[config.mk]
export PLATFORM = ihp-sg13g2
export DESIGN_NAME = memory_arbiter
export DESIGN_NICKNAME = d
export VERILOG_FILES = /design/src/rtl/memory_arbiter.sv
export SDC_FILE = /design/constraint.sdc
export NUM_CORES = 1
export LEC_CHECK = 0
export BUFFER_PORTS_ARGS = -buffer_cell sg13g2_buf_2
export CAP_MARGIN = 20
export CORE_MARGIN = 20
export CORE_UTILIZATION = 36
export DETAILED_ROUTE_END_ITERATION = 12
export PLACE_DENSITY = 0.87
export SLEW_MARGIN = 0
export SYNTH_ARGS = -nofsm -noshare
export SYNTH_HDL_FRONTEND = slang
export SYNTH_SLANG_ARGS = --single-unit
[constraint.sdc]
create_clock -name CLK -period 2.7 [get_ports CLK]
set_clock_uncertainty 0.05 [all_clocks]
set_input_delay 0.405 -clock CLK [delete_from_list [all_inputs] [get_ports CLK]]
set_output_delay 0.405 -clock CLK [all_outputs]
set_load 0.01 [all_outputs]
[src/rtl/memory_arbiter.sv]
// Shares one single-ported RAM between instruction fetch and data access.
// Data requests have priority, but a streak counter makes sure a waiting fetch is eventually served.
module memory_arbiter #(
   parameter int DSTREAK_MAX = 4,
   parameter int ADDR_W      = 32
) (
   input  logic              CLK,
   input  logic              nRST,
   input  logic              iREN,
   input  logic [ADDR_W-1:0] iaddr,
   output logic              iwait,
   output logic [ADDR_W-1:0] iload,
   input  logic              dREN,
   input  logic              dWEN,
   input  logic [ADDR_W-1:0] daddr,
   input  logic [ADDR_W-1:0] dstore,
   output logic              dwait,
   output logic [ADDR_W-1:0] dload,
   output logic              ramREN,
   output logic              ramWEN,
   output logic [ADDR_W-1:0] ramaddr,
   output logic [ADDR_W-1:0] ramstore,
   input  logic [ADDR_W-1:0] ramload,
   input  logic [1:0]        ramstate,
   output logic              ram_err
);
   // state | meaning
   // IDLE  | no RAM transaction; arbitrate on the next edge
   // IGNT  | RAM owned by instruction fetch until ACCESS or abort
   // DGNT  | RAM owned by data access until ACCESS or abort
   typedef enum logic [1:0] {IDLE, IGNT, DGNT} state_t;

   localparam int          SW        = $clog2(DSTREAK_MAX + 1);
   localparam logic [SW-1:0] SMAX    = SW'(DSTREAK_MAX);
   localparam logic [1:0]  RS_ACCESS = 2'd2;
   localparam logic [1:0]  RS_ERROR  = 2'd3;

   state_t        state, state_n, cur;
   logic [SW-1:0] dstreak, dstreak_n;
   logic          dpend, err_set;

   always_comb begin
      dpend     = dREN | dWEN;
      // Holding reset makes the outputs follow the IDLE rules immediately.
      cur       = nRST ? IDLE : state;
      state_n   = cur;
      dstreak_n = dstreak;
      err_set   = 1'b0;
      iwait     = iREN;
      dwait     = dpend;
      iload     = '0;
      dload     = '0;
      ramREN    = 1'b0;
      ramWEN    = 1'b0;
      ramaddr   = '0;
      ramstore  = '0;
      case (cur)
         IDLE: begin
            if (dpend && (!iREN || dstreak < SMAX)) begin
               state_n = DGNT;
               if (!iREN)
                  dstreak_n = '0;
               else if (dstreak != SMAX)
                  dstreak_n = dstreak + SW'(1);
            end else if (iREN) begin
               state_n   = IGNT;
               dstreak_n = '0;
            end
         end
         IGNT: begin
            if (!iREN) begin
               state_n = IDLE;
            end else begin
               ramREN  = 1'b1;
               ramaddr = iaddr;
               if (ramstate == RS_ACCESS) begin
                  iwait   = 1'b0;
                  iload   = ramload;
                  state_n = IDLE;
               end else if (ramstate == RS_ERROR) begin
                  err_set = 1'b1;
               end
            end
         end
         DGNT: begin
            if (!dpend) begin
               state_n = IDLE;
            end else begin
               ramWEN   = dWEN;
               ramREN   = dREN & ~dWEN;
               ramaddr  = daddr;
               ramstore = dstore;
               if (ramstate == RS_ACCESS) begin
                  dwait   = 1'b0;
                  dload   = ramload;
                  state_n = IDLE;
               end else if (ramstate == RS_ERROR) begin
                  err_set = 1'b1;
               end
            end
         end
         default: state_n = IDLE;
      endcase
   end

   always_ff @(posedge CLK) begin
      if (nRST) begin
         state   <= IDLE;
         dstreak <= '0;
         ram_err <= 1'b0;
      end else begin
         state   <= state_n;
         dstreak <= dstreak_n;
         if (err_set)
            ram_err <= 1'b1;
      end
   end
endmodule

==> metrics, run 1 <==
status completed; num ports between 200 and 300; critical path fanouts, max 8; Nets 689; DRT iter0 DRCs roughly 210; core footprint about 0.0073 sq mm; Avg Inst Size Synth 10.4 sq um; remaining global-route overflow 0; setup ws final 0.753 ns; fin crit share 0.721; H-tree depth 1; die width around 130 um; Worst VDD drop around 1.6 mV; number of global-route vias before repair between 2000 and 2500; wire per inst 28.6 um; WP buf/inv 5; Die Y-Extent roughly 130 um; worst hold path class reg2reg; Setup TNS Final 0 ns; Req. time, crit path approximately 2.3 ns; post-place instance area around 0.0050 sq mm; PostCTS Resize Cnt 0; Top FF cell, synth dfrbpq_1; clk sink count 6; Root Buffer Master buf_4; DIE AREA approximately 0.016 sq mm; Initial Util 0.383; highest-count cells in the layout ignoring fill and taps buf_2, nor2_1, nand2_1, inv_1, and2_1; Final Setup Violations 0; slew at the pin closest to its max-slew limit about 0.29 ns; hold_buf cts 0; WL final about 16000 um; Peak Freq about 510 MHz; CP Class in2out; most common cell after layout, fill and taps aside buf_2; Final ANT Viol Nets 0; Final Util 0.687; total number of vias between 2000 and 3000; port buffer count approximately 270; Yosys reg bits 6; sequential area share after synthesis 0.105; RSZ-0062 raised after global routing false; Clk pin slew, worst setup/hold paths roughly 0.040 ns; largest net degree at the start of global routing 9; Worst path slowest cell nand3_1; TritonCTS clock tree done; fin. max-slew vios 0; number of max-cap violations 0; Pwr per Cell Area around 74 mW/mm^2; critical path startpoint category input pin; Ant. Diodes 0; initial antenna violation count 0; nature of the critical path endpoint output port; GRT Overall Usage 0.119; clock buffer depth 2; CTS Buf Count 3; CP most frequent cell buf_2; post-DP HPWL between 10000 and 15000 um; max-fanout violation count 0; setup bufs post-CTS 0; Pwr Total around 0.37 mW; vias per cell between 5 and 6; DRT Pass-1 Iters 4; pre-CTS WS about 0.75 ns; Worst Path Arrival 1.49 ns; Top Family by Delay on Critical Path buffers and inverters; min Tclk post-route 1.95 ns; DRC violations left 0; Fin. Hold Viols 0; Well Taps 0; Rel. slew slack 0.884; Final Cell Area roughly 0.0050 sq mm; area grow syn2layout 79.2%; later-pin clock latency in the skew report 0.16 ns; synthesized area between 0.002 and 0.003 sq mm; yosys warns 1; crit-path cells buf_2 > buf_1 > nor2_2 > nand3_1 > buf_2 > buf_1 > nor2_1 > buf_2; Rows 22; crit-path max cell delay 0.28 ns; Leak 170 nW; fraction of layout instances using a drive strength above 1 0.513; synth unique cells 28; gpl congestion about 0.57; Post-Synthesis Cells 270; first-pass GRT wire length 20600 um
final cells by class:
type | count | area, sq um
tie cells | 6 | 43.5
flip-flops and latches | 6 | 294
multi-input cells | 204 | 1790
clock buffers | 3 | 43.5
fillers | 456 | 2290
repair buffers | 299 | 2660
inverters | 34 | 185
cell families after synthesis:
family,after synthesis,share of synthesized area
xor+xnor,1,0.00519
compound gates,43,0.163
buf+inv,59,0.252
other cells,1,0.00260
simple gates,160,0.472
flops,6,0.105
metal layers:
layer / GRT usage / vias to the layer above / routed length (um) / share of wire
Metal4: 0 / 0 / 556 / 0.035
Metal5: 0 / - / 0 / 0
Metal2: 0.328 / 1283 / 8560 / 0.54
Metal1: - / 1410 / - / -
Metal3: 0.168 / 102 / 6660 / 0.42
state kept, by name, indices dropped and copies added (netlist names):
signal   flops
dstreak      3
ram_err      1
state        2
metrics by stage:
step / hold slack, ns / std cells
after floorplan: 0.236 / 275
after global placement: 0.257 / 549
after detailed placement: 0.254 / 549
after CTS: 0.271 / 552
after global routing: 0.287 / 552
final: 0.273 / 552
power by group:
part           switching (mW)  internal, mW
Sequential            0.00242         0.124
Clock                  0.0251        0.0405
Combinational          0.0844        0.0933
worst paths after layout:
kind	start	to	slack [ns]	cells past startpoint
hold / removal	ram_err	ram_err	0.27	1
hold reg to reg	ram_err	ram_err	0.27	1
setup reg to reg	state[1]	ram_err	1.64	5
setup / recovery	nRST	iload[17]	0.75	8
Yosys cell counts, types with 5 or more instances:
cell type   n  share of area
nand2_1    37          0.096
buf_2       6          0.019
a21oi_1     5          0.016
dfrbpq_1    6           0.11
and2_1     34           0.11
a22oi_1    33           0.13
buf_8      13           0.11
nor2_2      9          0.035
inv_1      34          0.066
nor2_1     62           0.16
(Power assumes the default switching activity.)
==> run 2, diff against run 1 <==
--- a/config.mk
+++ b/config.mk
@@ -5,12 +5,13 @@
 export SDC_FILE = /design/constraint.sdc
 export NUM_CORES = 1
 export LEC_CHECK = 0
+export ABC_AREA = 1
 export BUFFER_PORTS_ARGS = -buffer_cell sg13g2_buf_2
 export CAP_MARGIN = 20
 export CORE_MARGIN = 20
-export CORE_UTILIZATION = 36
+export CORE_UTILIZATION = 35
 export DETAILED_ROUTE_END_ITERATION = 12
-export PLACE_DENSITY = 0.87
+export PLACE_DENSITY = 0.81
 export SLEW_MARGIN = 0
 export SYNTH_ARGS = -nofsm -noshare
 export SYNTH_HDL_FRONTEND = slang
==> constraint.sdc (replaced) <==
create_clock -name CLK -period 1.8 [get_ports CLK]
set_clock_uncertainty 0.05 [all_clocks]
set_input_delay 0.27 -clock CLK [delete_from_list [all_inputs] [get_ports CLK]]
set_output_delay 0.27 -clock CLK [all_outputs]
set_load 0.01 [all_outputs]
==> metrics, run 2 <==
H-tree depth 1 (unchanged); Pwr per Cell Area 108 mW/mm^2 (+46%); later-pin clock latency in the skew report 0.16 ns (about the same); post-DP HPWL 14100 um (-2.3%); Sw Share 0.319 (+0.0171); post-place instance area 0.00553 sq mm (+11%); first-pass GRT wire length 21500 um (+4.6%); post-synth top area cell nor3_2; critical path fanouts, max 8 (unchanged); Rows 24 (+9.1%); most common cell in the netlist inv_1; nature of the critical path endpoint output port; Die Y-Extent 134 um (+4.3%); PostCTS Resize Cnt 0 (unchanged); Worst Path Arrival 1.28 ns (-0.21 ns); Worst VDD drop 1.48 mV (-7.6%); die width 134 um (+4.3%); Final Cell Area 0.00557 sq mm (+11%); Metal2 Routed Length 8120 um (-5.1%); DRT iter0 DRCs 154 (-25%); Peak Freq around 630 MHz; DRT Pass-1 Iters 4 (unchanged); Reg power frac 0.326 (-0.016); max-fanout violation count 0 (unchanged); Well Taps 0 (unchanged); highest-count cells in the layout ignoring fill and taps buf_2, inv_1, nand2_1, nor3_1, buf_1; Metal4 wire len 323 um (-42%); number of max-cap violations 0 (unchanged); sequential area share after synthesis 0.0957 (-0.00942); fin. max-slew vios 0 (unchanged); DIE AREA 0.0179 sq mm (+8.8%); Fill cells 481 (+5.5%); top-area cell type share of the netlist area 0.165 (+0.00389); Yosys reg bits 6 (unchanged); RSZ-0062 raised after global routing false; status completed; hold_buf cts 0 (unchanged); Leak 220 nW (+29%); Final Setup Violations 0 (unchanged); footprint of the multi-input gates 0.00202 sq mm (+13%); area grow syn2layout 81.4%; Initial Util 0.364 (-0.0194); Nets 744 (+8.0%); worst hold path class reg2reg; setup bufs post-CTS 0 (unchanged); pre-CTS WS 0.201 ns (-0.545 ns); Logic pwr share 0.521 (+0.041); number of global-route vias before repair 2901 (+20%); fin crit share 0.888; synth unique cells 20 (-29%); GRT Overall Usage 0.112 (-0.00668); port buffer count 267 (unchanged); internal power 0.408 mW (+58%); synth top area cells nor3_2, inv_1, nor3_1; synth cell count leaders inv_1, nand2_1, nor3_1; num ports 268 (unchanged); min Tclk post-route roughly 1.6 ns; remaining global-route overflow 0 (unchanged); Setup TNS Final 0 ns (unchanged); CTS Buf Count 3 (unchanged); Final ANT Viol Nets 0 (unchanged); Top FF cell, synth dfrbpq_1; most common cell after layout, fill and taps aside buf_2; TritonCTS clock tree done; setup ws final 0.201 ns (-0.552 ns); Metal3 WL 6940 um (+4.2%); Final Util 0.660 (-0.0270); wire per inst 25.4 um (-11%); CP Class in2out; Clk pin slew, worst setup/hold paths 0.03 ns (about the same); Post-Synthesis Cells 315 (+17%); Largest register FFs 3 (unchanged); total number of vias 2949 (+5.5%); Largest regs dstreak: 3 flops, state: 2 flops, ram_err: 1 flops; critical path startpoint category input pin; register area 294 sq um (unchanged); Root Buffer Master buf_4; Rel. slew slack 0.912 (+0.0281); Ant. Diodes 0 (unchanged); WL final 15400 um (-2.5%); Avg Inst Size Synth 9.75 sq um (-5.9%); Req. time, crit path 1.48 ns (-0.77 ns); DRC violations left 0 (unchanged); vias per cell 4.86 (-4.1%); largest net degree at the start of global routing 9 (unchanged); clock buffer depth 2 (unchanged); Clk network pwr share 0.153 (-0.025); slew at the pin closest to its max-slew limit 0.220 ns (-0.0705 ns); Pwr Total 0.600 mW (+62%); core footprint 0.00845 sq mm (+16%); Fin. Hold Viols 0 (unchanged); synthesized area 0.00307 sq mm (+9.8%); yosys warns 1 (unchanged); NetSw 0.192 mW (+71%); fraction of layout instances using a drive strength above 1 0.509 (-0.00362); initial antenna violation count 0 (unchanged); gpl congestion 0.652 (+15%); clk sink count 6 (unchanged); Reg with most FFs dstreak
-- run 2: area by class of cell --
| type | count | area share |
|---|---|---|
| tie | 6 | 0.00782 |
| clock buffer | 3 | 0.00782 |
| multi-input combinational | 209 | 0.363 |
| sequential | 6 | 0.0528 |
| inverter | 75 | 0.0765 |
| timing repair buffer | 308 | 0.492 |
-- run 2: final timing paths --
check | startpoint | end | slack (ns) | depth (start not counted)
worst min-delay path | ram_err | ram_err | 0.25 | 2
worst min register to register | ram_err | ram_err | 0.25 | 2
worst max-delay path | nRST | ramaddr[9] | 0.20 | 9
worst max register to register | state[1] | ram_err | 0.75 | 8
-- run 2: power groups by stage --
stage / sequential, mW / clock (mW) / combinational, mW
after floorplan: 0.196 / 0 / 0.139
after global placement: 0.197 / 0 / 0.303
after detailed placement: 0.198 / 0 / 0.310
after CTS: 0.196 / 0.0933 / 0.311
after global routing: 0.197 / 0.0980 / 0.339
final: 0.196 / 0.0918 / 0.312
-- run 2: critical path, cell delays in order --
cell and delay (ns):
buf_2 0.11, inv_8 0.04, nand2_2 0.06, nor3_2 0.15
buf_1 0.20, buf_1 0.19, nand2_1 0.09, o21ai_1 0.05
buf_2 0.11
-- run 2: cell families (layout without fill, tap and decap cells) --
family	count (synthesis)	count (layout)	share of synthesized area
and+or+nand+nor	166	166	0.530
buffers and inverters	99	386	0.243
xor gates and xnor gates	1	1	0.00473
other	1	6	0.00236
AOI/OAI and AO/OA	42	42	0.124
DFF	6	6	0.0957
-- run 2: routing by layer --
layer | vias to the layer above | share of wire | track usage
Metal5 | - | 0 | 0
Metal1 | 1548 | - | -
Metal3 | 67 | 0.45 | 0.177
Metal4 | 0 | 0.021 | 0
Metal2 | 1334 | 0.53 | 0.287
-- run 2: metrics by stage --
| step | hold WS [ns] | std cells |
|---|---|---|
| after floorplan | 0.243 | 320 |
| after global placement | 0.242 | 604 |
| after detailed placement | 0.239 | 604 |
| after CTS | 0.249 | 607 |
| after global routing | 0.265 | 607 |
| final | 0.245 | 607 |
